### src/rtl/mul_ctrl_pkg.sv
// Shared types and constants for the sequenced 8x8 multiplier arbiter.
package mul_ctrl_pkg;

    localparam int unsigned SLICE_W = 4;
    localparam int unsigned OP_W    = 8;
    localparam int unsigned PROD_W  = 16;

    typedef enum logic [1:0] {
        IDLE = 2'd0,
        MUL  = 2'd1,
        DONE = 2'd2
    } state_e;

    typedef struct packed {
        logic [OP_W-1:0] a;
        logic [OP_W-1:0] b;
    } operand_t;

    // Left shift applied to each 4x4 partial product, indexed by step.
    localparam int unsigned STEP_SHIFT [4] = '{0, 4, 4, 8};

    function automatic int unsigned step_shift(input logic [1:0] step);
        return STEP_SHIFT[step];
    endfunction

endpackage

### src/rtl/mul4x4_core.sv
// Combinational 4x4 -> 8-bit unsigned multiplier: AND-gated partial-product rows plus adder.
module mul4x4_core
    import mul_ctrl_pkg::*;
(
    input  logic [SLICE_W-1:0]   a,
    input  logic [SLICE_W-1:0]   b,
    output logic [2*SLICE_W-1:0] p
);

    localparam int unsigned P_W = 2 * SLICE_W;

    logic [P_W-1:0] row [SLICE_W];

    for (genvar i = 0; i < SLICE_W; i++) begin : g_row
        assign row[i] = P_W'(a & {SLICE_W{b[i]}}) << i;
    end

    always_comb begin
        p = '0;
        for (int i = 0; i < SLICE_W; i++) begin
            p = p + row[i];
        end
    end

endmodule

### src/rtl/mul8_seq_arbiter.sv
// Round-robin arbiter sharing one 4x4 multiplier core; each 8x8 product takes four core steps.
module mul8_seq_arbiter
    import mul_ctrl_pkg::*;
#(
    parameter int unsigned NREQ = 2,
    parameter int unsigned ID_W = 1
) (
    input  logic                 clk,
    input  logic                 rst_n,
    input  logic [NREQ-1:0]      req_valid,
    output logic [NREQ-1:0]      req_ready,
    input  logic [NREQ*OP_W-1:0] req_a,
    input  logic [NREQ*OP_W-1:0] req_b,
    output logic                 rsp_valid,
    input  logic                 rsp_ready,
    output logic [PROD_W-1:0]    rsp_prod,
    output logic [ID_W-1:0]      rsp_id,
    output logic                 busy
);

    state_e              state_q, state_d;
    logic [ID_W-1:0]     rr_ptr_q, rr_ptr_d;
    logic [ID_W-1:0]     id_q, id_d;
    logic [1:0]          step_q, step_d;
    logic [PROD_W-1:0]   acc_q, acc_d;
    operand_t            op_q, op_d;
    logic [PROD_W-1:0]   prod_q, prod_d;
    logic [ID_W-1:0]     rsp_id_q, rsp_id_d;
    logic                rsp_valid_q, rsp_valid_d;
    logic                busy_q, busy_d;

    logic [ID_W-1:0]     grant;
    logic                found;
    logic [NREQ-1:0]     req_ready_c;
    logic [NREQ-1:0]     rot_valid;
    int unsigned         idx;

    logic [SLICE_W-1:0]   core_a, core_b;
    logic [2*SLICE_W-1:0] core_p;
    logic [PROD_W-1:0]    pp_shifted;

    // First valid requester at or after rr_ptr, wrapping.
    always_comb begin
        grant     = '0;
        found     = 1'b0;
        idx       = 0;
        rot_valid = '0;
        for (int unsigned k = 0; k < NREQ; k++) begin
            idx       = (32'(rr_ptr_q) + k) % NREQ;
            rot_valid = req_valid >> idx;
            if (!found && rot_valid[0]) begin
                grant = ID_W'(idx);
                found = 1'b1;
            end
        end
    end

    // step[1] picks the high nibble of a, step[0] the high nibble of b.
    assign core_a = step_q[1] ? op_q.a[7:4] : op_q.a[3:0];
    assign core_b = step_q[0] ? op_q.b[7:4] : op_q.b[3:0];

    mul4x4_core u_core (
        .a (core_a),
        .b (core_b),
        .p (core_p)
    );

    assign pp_shifted = PROD_W'(core_p) << step_shift(step_q);

    always_comb begin
        state_d     = state_q;
        rr_ptr_d    = rr_ptr_q;
        id_d        = id_q;
        step_d      = step_q;
        acc_d       = acc_q;
        op_d        = op_q;
        prod_d      = prod_q;
        rsp_id_d    = rsp_id_q;
        rsp_valid_d = rsp_valid_q;
        req_ready_c = '0;

        case (state_q)
            IDLE: begin
                if (found) begin
                    req_ready_c = NREQ'(1) << grant;
                    op_d.a      = OP_W'(req_a >> (32'(grant) * OP_W));
                    op_d.b      = OP_W'(req_b >> (32'(grant) * OP_W));
                    id_d        = grant;
                    acc_d       = '0;
                    step_d      = 2'd0;
                    rr_ptr_d    = ID_W'((32'(grant) + 1) % NREQ);
                    state_d     = MUL;
                end
            end
            MUL: begin
                acc_d  = acc_q + pp_shifted;
                step_d = step_q + 2'd1;
                if (step_q == 2'd3) begin
                    prod_d      = acc_q + pp_shifted;
                    rsp_id_d    = id_q;
                    rsp_valid_d = 1'b1;
                    state_d     = DONE;
                end
            end
            DONE: begin
                if (rsp_ready) begin
                    rsp_valid_d = 1'b0;
                    state_d     = IDLE;
                end
            end
            default: begin
                state_d = IDLE;
            end
        endcase

        busy_d = (state_d != IDLE);
    end

    always_ff @(posedge clk or negedge rst_n) begin
        if (!rst_n) begin
            state_q     <= IDLE;
            rr_ptr_q    <= '0;
            id_q        <= '0;
            step_q      <= 2'd0;
            acc_q       <= '0;
            op_q        <= '0;
            prod_q      <= '0;
            rsp_id_q    <= '0;
            rsp_valid_q <= 1'b0;
            busy_q      <= 1'b0;
        end else begin
            state_q     <= state_d;
            rr_ptr_q    <= rr_ptr_d;
            id_q        <= id_d;
            step_q      <= step_d;
            acc_q       <= acc_d;
            op_q        <= op_d;
            prod_q      <= prod_d;
            rsp_id_q    <= rsp_id_d;
            rsp_valid_q <= rsp_valid_d;
            busy_q      <= busy_d;
        end
    end

    // Accept strobe is a same-cycle reply to req_valid; held low while in reset.
    assign req_ready = rst_n ? req_ready_c : '0;
    assign rsp_valid = rsp_valid_q;
    assign rsp_prod  = prod_q;
    assign rsp_id    = rsp_id_q;
    assign busy      = busy_q;

endmodule

### config.mk
export PLATFORM = asap7
export DESIGN_NAME = mul8_seq_arbiter
export DESIGN_NICKNAME = d
export VERILOG_FILES = /design/src/rtl/mul_ctrl_pkg.sv /design/src/rtl/mul4x4_core.sv /design/src/rtl/mul8_seq_arbiter.sv
export SDC_FILE = /design/constraint.sdc
export NUM_CORES = 1
export LEC_CHECK = 0
export BUFFER_PORTS_ARGS = -buffer_cell BUFx4_ASAP7_75t_R
export CAP_MARGIN = 25
export CELL_PAD_IN_SITES_DETAIL_PLACEMENT = 2
export CELL_PAD_IN_SITES_GLOBAL_PLACEMENT = 2
export CORE_ASPECT_RATIO = 1.2
export CORE_UTILIZATION = 40
export CORNER = BC
export DETAILED_ROUTE_END_ITERATION = 8
export GPL_ROUTABILITY_DRIVEN = 0
export GPL_TIMING_DRIVEN = 0
export PLACE_DENSITY_LB_ADDON = 0.25
export SETUP_SLACK_MARGIN = 40.0
export SYNTH_ARGS = -nofsm -noshare
export SYNTH_HDL_FRONTEND = slang
export SYNTH_HIERARCHICAL = 1
export SYNTH_MINIMUM_KEEP_SIZE = 0
export SYNTH_SLANG_ARGS = --single-unit
### constraint.sdc
# times in ps, capacitances in fF
create_clock -name clk -period 644 [get_ports clk]
set_clock_uncertainty 20 [all_clocks]
set_input_delay 193.2 -clock clk [delete_from_list [all_inputs] [get_ports clk]]
set_output_delay 193.2 -clock clk [all_outputs]
set_load 3 [all_outputs]
==> results of run 1 <==
-- routing by layer --
metal	GRT usage, %	vias up	part of all wire, %	wire length (um)
M2	18.7	3383	36	685
M7	0	-	0	0
M3	22.1	230	56	1090
M1	-	2324	-	-
M4	2.02	33	5.5	106
M6	0	0	0	0
M5	2.70	0	2.4	47
-- logic make-up after synthesis --
kind of cell	synth area share, %
AOI/OAI and AO/OA	29.2
xor gates and xnor gates	6.55
DFF	28.3
and+or+nand+nor	25.2
other	0.0573
buffers and inverters	8.75
adders and majority gates	1.93
-- layout make-up --
type,count,share of cell area [%]
clock buffers,13,1.76
clock inverters,3,0.267
tie cells,57,2.68
multi-input cells,427,51.7
inverters,77,3.70
plain buffers,37,3.89
repair buffers,89,9.27
flip-flops and latches,57,23.2
well taps,110,3.45
-- stage by stage --
step / instance area [um^2] / TNS (ps) / hold slack, ps / utilization (%)
3_5_place_dp: 87.8 / -68.4 / 18.5 / 47.2
3_3_place_gp: 87.8 / -4.47 / 18.2 / 47.2
2_1_floorplan: 78.8 / 0 / 16.9 / -
6_report: 93.0 / 0 / 18.1 / 50.0
4_1_cts: 91.0 / 0 / 18.7 / 48.9
5_1_grt: 93.0 / 0 / 20.3 / 50.0
-- path summary, 6_finish.rpt --
kind                       startpoint           to  slack (ps)  cells past startpoint
max                         step_q[0]    acc_q[11]          53                     24
min                           op_q[9]      op_q[9]          18                      1
max in group asynchronous       rst_n      op_q[9]         427                      1
min reg2reg                   op_q[9]      op_q[9]          18                      1
min in group asynchronous       rst_n  rsp_prod[7]         142                      1
max reg2reg                 step_q[0]    acc_q[11]          53                     24
-- worst reg2reg max path, stage by stage (launching register included) --
cell and delay [ps]:
DFFASRHQNx1 50, BUFx6f 19, BUFx6f 17, AND2x2 18, AOI21x1 10, BUFx6f 17
AND3x1 23, INVx2 7, FAx1 22, XOR2x2 34, XNOR2x2 28, XNOR2x2 22
NOR2x1 11, FAx1 34, XOR2x2 35, XNOR2x2 31, NAND2x2 14, OA211x2 26
OR3x1 18, AOI21x1 14, OR3x1 25, OA221x2 30, BUFx6f 20, AND4x1 15
OR4x2 29
-- placed cells by master (no fill, tap or decap), drive strengths merged, types with 23 or more instances in the layout --
cell       Yosys  routed
AO21          36      36
XNOR2         26      26
DFFASRHQN     57      57
OR3           25      25
OA211         25      25
AOI21         36      36
NOR2          23      23
TIEHI          1      57
INV           77      80
AND3          27      27
AND2          38      38
NAND2         55      55
BUF           37     139
OA21          24      24
-- state kept, by name, summed over array words and instances (netlist names), 2 cells and up --
name,flops
acc_q,16
op_q,16
rsp_prod,16
state_q,2
step_q,2
-- timing repair --
action | CTS | global route
gates resized for setup | 4 | 8
setup buffers | 13 | 18
pin swaps | 10 | 17
gates cloned | 1 | 0
endpoints found under the setup margin | 19 | 12
==> impl_metrics.tcl, run 1 <==
set metrics [dict create \
    status "finished, final reports clean" \
    syn-instance-count 599 \
    cts_hold_buffers 0 \
    rsz0062_at_grt "yes" \
    drive_gt1_share_pct 40.3 \
    groute.usage.overall_pct 9.50 \
    worst_pin_slew_ps 120 \
    io_buffers 57 \
    cp.arrival_ps 613 \
    async_flop_share_pct 100 \
    multi_input_area_um2 48.1 \
    end_kind "register" \
    setup_viol 0 \
    pre_cts_ws_ps -15.0 \
    cpPeakStageDelay_ps 50 \
    wl_um 1920 \
    dr.pass1.iters 4 \
    hp-class "reg2reg" \
    worst-setup-path-type "reg2reg" \
    final_nets 796 \
    drc_errors 0 \
    maxCapViolCount 0 \
    yosys-top-cells-count "76 x INVx1, 57 x DFFASRHQNx1, 53 x NAND2x1" \
    rows 55 \
    hold_violations 0 \
    period_minus_slack_ps 591 \
    dp_hpwl_um 1490 \
    fin_ws_ps 52.7 \
    synth-seq-area-share_pct 28.3 \
    synth_top_area_share_pct 28.3 \
    die_w_um 14.6 \
    fill_cells 1278 \
    critPathMaxFanout 10 \
    final-instance-count-excl-fill 870 \
    clock_path_buffers 2 \
    fmax_mhz 1690 \
    viasPerCell 6.86 \
    drt_first_iter_violations 108 \
    cts_sinks 57 \
    grt_max_degree 60 \
    clkTransAtPathRegs_ps 15 \
    ys_types 49 \
    cts_buffers 9 \
    dp.cells 822 \
    die_y_um 17.1 \
    start_util_pct 41.0 \
    synth_most_common_cell "INVx1" \
    timing.final.crit_share_pct 91.8 \
    vias 5970 \
    ys_warn_count 33 \
    cts_tree "built" \
    netlist_area_um2 76.3 \
    regArea_um2 21.6 \
    path_cells "BUFx6f -> BUFx6f -> AND2x2 -> AOI21x1 -> BUFx6f -> AND3x1 -> INVx2 -> FAx1 -> XOR2x2 -> XNOR2x2 -> XNOR2x2 -> NOR2x1 -> FAx1 -> XOR2x2 -> XNOR2x2 -> NAND2x2 -> OA211x2 -> OR3x1 -> AOI21x1 -> OR3x1 -> OA221x2 -> BUFx6f -> AND4x1 -> OR4x2" \
    ios 58 \
    syn_avg_cell_area_um2 0.127 \
    ys_ff_latch 57 \
    wire_per_inst_um 2.21 \
    grt_pass1_wl_um 3050 \
    clock_latency_ps 48 \
    antennaDiodeCount 0 \
    worst_setup_path_start_kind "register" \
    cp_common_cell "BUFx6f" \
    ant_nets 0 \
    crit_slowest_cell "DFFASRHQNx1" \
    core_area_um2 186 \
    area_growth_pct 21.8 \
    h-tree-depth 3 \
    path_delay_family "XOR/XNOR gates" \
    cp.required_ps 666 \
    dominantRegCellSynth "DFFASRHQNx1" \
    relSlewSlack_pct 62.5 \
    die_area_um2 250 \
    grt_pass1_vias 6081 \
    synth.largest_area_cell "DFFASRHQNx1" \
    root_buffer "BUFx4" \
    crit_buf_inv 5 \
    grt-ovfl-total 0 \
    netlist_top_cells_area "DFFASRHQNx1 28%, NAND2x1 6.1%, AOI21x1 5.5%" \
    final_max_slew_viol_count 0 \
]
Power of run 1 is left out: the tool's default activity adds up to more than one toggle a clock period on the data nets, which glitch-free logic cannot reach.
==> inputs of run 2 (changes only) <==
- CORE_ASPECT_RATIO: 1.2 -> 1.75
==> run 2 against run 1 <==
  * Worst setup slack worse by 2.7 ps
  * Count of clock-buffer cells in the layout stayed put
  * Non-clock buffer count is 1 higher
  * Cell count grew 2.8%
  * Global-route usage is 0.62 points higher
  * Sequential cell count stayed put
  * Via count fell by 0.50%
  * Critical endpoint is now acc_q[10]
==> impl_metrics.tcl, run 2 (same netlist as run 1, synthesis figures left out) <==
set metrics [dict create \
    placed_area_um2 88.5 \
    die_area_um2 252 \
    clock_path_buffers 2 \
    rows 67 \
    worst_pin_slew_ps 132 \
    worst-setup-path-type "reg2reg" \
    area_growth_pct 22.7 \
    wl_um 2100 \
    fill_cells 1280 \
    rsz0062_at_grt "no" \
    grt-ovfl-total 0 \
    critPathMaxFanout 10 \
    design_area_um2 93.6 \
    timing.final.crit_share_pct 92.2 \
    die_y_um 20.3 \
    groute.usage.overall_pct 10.1 \
    hold_violations 0 \
    status "finished, final reports clean" \
    maxCapViolCount 0 \
    grt_max_degree 60 \
    layout_commonest_cell "INVx1" \
    hp-class "reg2reg" \
    root_buffer "BUFx4" \
    setup_viol 0 \
    holdWs_ps 19.2 \
    cts_buffers 9 \
    relSlewSlack_pct 58.8 \
    drt_first_iter_violations 81 \
    final_nets 797 \
    clock_latency_ps 48 \
    die_w_um 12.4 \
    fmax_mhz 1680 \
    grt_pass1_wl_um 3170 \
    period_minus_slack_ps 594 \
    vias 5940 \
    final_max_slew_viol_count 0 \
    fin_ws_ps 50.0 \
    antennaDiodeCount 0 \
    cp.arrival_ps 608 \
    cp.required_ps 658 \
    cts_tree "built" \
    io_buffers 57 \
    ant_nets 0 \
    start_util_pct 40.7 \
    cts_sinks 57 \
    worst_setup_path_start_kind "register" \
    viasPerCell 6.64 \
    h-tree-depth 3 \
    most-common-layout-cells "73 x INVx1, 66 x BUFx4, 57 x DFFASRHQNx1, 57 x TIEHIx1, 53 x NAND2x1" \
    wire_per_inst_um 2.35 \
    grt_pass1_vias 6156 \
    fin_util_pct 49.9 \
    end_kind "register" \
    clkTransAtPathRegs_ps 17 \
    dr.pass1.iters 3 \
    drive_gt1_share_pct 40.7 \
    core_area_um2 188 \
    pre_cts_ws_ps -17.7 \
    dp_hpwl_um 1650 \
    ios 58 \
    drc_errors 0 \
]
==> run 2: worst max-delay path, cell delays in order (launching register included) <==
cell	delay, ps
DFFASRHQNx1	49
BUFx3	19
INVx3	10
BUFx4f	23
AOI21x1	15
AND2x4	16
AND3x1	20
INVx2	7
FAx1	22
XOR2x2	34
XNOR2x2	28
XNOR2x2	22
NOR2x1	10
FAx1	33
XOR2x2	35
XNOR2x2	26
NAND2x2	9
OA211x2	34
OR3x1	27
AO21x2	23
OA211x2	30
AO22x2	19
XOR2x2	24
AO32x1	18
==> run 2: layout make-up <==
cell class                 instances  area, um^2  share of cell area, %
multi-input combinational        427        48.3                   51.5
sequential                        57        21.6                   23.1
timing repair buffer              90        8.70                   9.30
tap                              134        3.91                   4.17
buffer                            37        3.59                   3.83
inverter                          77        3.44                   3.68
tie                               57        2.49                   2.66
clock buffer                      13        1.47                   1.57
clock inverter                     2       0.146                  0.156
==> run 2: timing repair <==
item | CTS | global route
gates resized for setup | 1 | 13
setup endpoints to repair | 21 | 11
setup buffers | 11 | 21
hold buffers | 0 | 0
cloned | 0 | 1
pin swaps | 4 | 16
==> run 2: final timing paths <==
kind,startpoint,end,slack [ps],cells past startpoint
max,step_q[0],acc_q[10],50,23
min,op_q[0],op_q[0],19,1
max reg2reg,step_q[0],acc_q[10],50,23
min reg2reg,op_q[0],op_q[0],19,1
max in group asynchronous,rst_n,op_q[10],426,1
min in group asynchronous,rst_n,rsp_prod[13],140,1
==> run 2: metrics by stage <==
step	cells	TNS, ps
3_3_place_gp	846	-52.4
6_report	894	0
5_1_grt	894	0
3_5_place_dp	846	-110
2_1_floorplan	655	0
4_1_cts	872	0
==> run 2: metal layers <==
layer	track usage [%]	vias up	wire length (um)
M1	-	2324	-
M2	16.2	3428	635
M3	27.0	159	1350
M4	1.87	29	77
M5	2.37	0	42
M6	0	0	0
M7	0	-	0
Power of run 2 is left out for the same reason.
==> inputs of run 3 (changes only) <==
- ABC_AREA: default -> 1
- CORE_UTILIZATION: 40 -> 39
==> run 3 against run 2 <==
  * First-iteration DRC count fell by 11%
  * Synthesized cell count is 10% lower
  * Wire length shrank 24%
  * Core utilization down 1.8 points
  * Largest cell class unchanged
  * Die area down 7.1%
  * Final area down 12%
  * Critical path depth is 15 lower
==> impl_metrics.tcl, run 3 <==
set metrics [dict create \
    root_buffer "BUFx4" \
    hp-class "reg2reg" \
    p_per_area_nw_per_um2 16700 \
    viasPerCell 6.06 \
    setup_viol 0 \
    m2Wirelength_um 477 \
    dr_wl_m4_um 57 \
    ios 58 \
    p_leak_uw 0.0441 \
    holdWs_ps 19.2 \
    die_w_um 12.0 \
    netlist_area_um2 68.4 \
    vias 4828 \
    syn_avg_cell_area_um2 0.127 \
    drc_errors 0 \
    die_y_um 19.5 \
    synth_most_common_cell "INVx1" \
    synthAdderAreaFrac_pct 1.39 \
    dp_hpwl_um 1350 \
    timing.final.crit_share_pct 90.1 \
    rsz0062_at_grt "no" \
    fin_util_pct 48.1 \
    synth-seq-area-share_pct 31.6 \
    cp.arrival_ps 367 \
    drive_gt1_share_pct 25.6 \
    worst_setup_path_start_kind "input port" \
    layout_commonest_cell "INVx1" \
    r2r-start "step_q[0]" \
    ir_drop_mv 4.53 \
    regArea_um2 21.6 \
    multi_input_area_um2 41.0 \
    synth.largest_area_cell "DFFASRHQNx1" \
    tns_ps 0 \
    grt_pass1_vias 5221 \
    design_area_um2 82.5 \
    worst_pin_slew_ps 128 \
    start_util_pct 39.8 \
    groute.usage.overall_pct 8.74 \
    worst-setup-path-type "in2out" \
    grt_max_degree 60 \
    cts_buffers 9 \
    grt-ovfl-total 0 \
    die_area_um2 234 \
    synthXorXnorAreaFrac_pct 7.08 \
    core_area_um2 172 \
    async_flop_share_pct 100 \
    most-common-layout-cells "93 x INVx1, 66 x NOR2x1, 66 x BUFx4" \
    h-tree-depth 3 \
    status "finished, final reports clean" \
    yosys-top-cells-count "94 x INVx1, 67 x NOR2x1, 57 x DFFASRHQNx1" \
    reg2reg_depth 25 \
    ys_warn_count 33 \
    crit_start "req_valid[0]" \
    hold_violations 0 \
    grt_pass1_wl_um 2600 \
    io_buffers 57 \
    rows 64 \
    cpPeakStageDelay_ps 32 \
    min-delay-start "rsp_valid" \
    wire_per_inst_um 2.01 \
    path_delay_family "buffers and inverters" \
    area_growth_pct 20.7 \
    ant_nets 0 \
    final_max_slew_viol_count 0 \
    final_nets 706 \
    cp.required_ps 431 \
    cp_common_cell "BUFx4" \
    dr_wl_m3_um 1030 \
    clkTransAtPathRegs_ps 15 \
    cts_hold_buffers 0 \
    dr.pass1.iters 4 \
    dominantRegCellSynth "DFFASRHQNx1" \
    worstHoldPathCells 1 \
    cts_tree "built" \
    drt_first_iter_violations 72 \
    end_kind "output port" \
    clock_latency_ps 47 \
    synth_comb_area_leader "simple AND/OR/NAND/NOR gates" \
    relSlewSlack_pct 60.0 \
    netlist_top_cells_area "DFFASRHQNx1 32%, NOR2x1 8.6%, OAI21x1 8.2%" \
    path_cells "BUFx4 -> OAI21x1 -> NOR2x2 -> INVx2 -> NOR2x1 -> BUFx2 -> AND2x2 -> BUFx4" \
    crit_slowest_cell "BUFx2" \
    synth_compound_area_share_pct 24.4 \
    fill_cells 1196 \
    ys_ff_latch 57 \
    antennaDiodeCount 0 \
    maxCapViolCount 0 \
    cts_sinks 57 \
    wl_um 1600 \
    period_minus_slack_ps 580 \
    path_depth 8 \
    syn-instance-count 538 \
    fmax_mhz 1720 \
    clock_path_buffers 2 \
    ys_types 35 \
    critPathMaxFanout 10 \
    synth_top_area_share_pct 31.6 \
    placed_area_um2 80.4 \
    crit_buf_inv 4 \
    synth_simple_gate_area_share_pct 26.9 \
]
[run 3: changes by cell type after synthesis, moves of 10 or more]
cell | previous run | this run
AO32x1 | 16 | 6
OR3x1 | 25 | 1
OAI21x1 | 7 | 48
AO221x1 | 3 | 16
INVx1 | 76 | 94
AND3x1 | 26 | 10
OA21x2 | 24 | 9
OA211x2 | 25 | 0
BUFx2 | 25 | 10
NOR2x1 | 23 | 67
XOR2x2 | 4 | 27
AND2x2 | 37 | 14
XNOR2x2 | 25 | 1
[run 3: cells by family after synthesis]
logic type | Yosys count
and+or+nand+nor | 183
xor gates and xnor gates | 30
other | 1
DFF | 57
buffers and inverters | 114
AOI/OAI and AO/OA | 148
adders and majority gates | 5
[run 3: cell type report]
class                      count  area share (%)
tap                          128            4.52
tie                           57            3.02
multi-input combinational    366            49.6
timing repair buffer          60            7.37
inverter                     101            5.49
clock buffer                  14            2.14
clock inverter                 1          0.0883
buffer                        13            1.55
sequential                    57            26.2
[run 3: per-layer routing]
metal	vias up	GRT usage, %	share of wire [%]
M1	1912	-	-
M2	2753	14.1	30
M3	125	23.1	64
M4	38	1.81	3.6
M5	0	2.37	2.4
M6	0	0	0
M7	-	0	0
[run 3: power by group]
group | switching [uW] | leakage [uW] | internal [uW]
combinational | 603 | 0.0362 | 405
sequential | 38.2 | 0.00641 | 210
clock | 50.5 | 0.00151 | 69.1
[run 3: stage by stage]
stage               power (uW)  instances  worst slack [ps]
CTS                       1370        794              42.6
finish                    1380        797              63.7
global placement          1230        779              36.4
detailed placement        1250        779              34.3
floorplan                 1100        594              94.4
global route              1430        797              54.9
[run 3: what timing repair did]
action / CTS / global route
setup buffers: 0 / 3
pin swaps: 0 / 1
resized for setup: 1 / 1
setup endpoints to repair: 1 / 19
[run 3: path summary, 6_finish.rpt]
check	endpoint	slack, ps
worst max-delay path	req_ready[1]	64
worst min-delay path	rsp_valid	19
worst max register to register	rsp_prod[14]	85
worst min register to register	rsp_valid	19
max in group asynchronous	rr_ptr_q	426
min in group asynchronous	acc_q[11]	144
(Power assumes the default switching activity.)
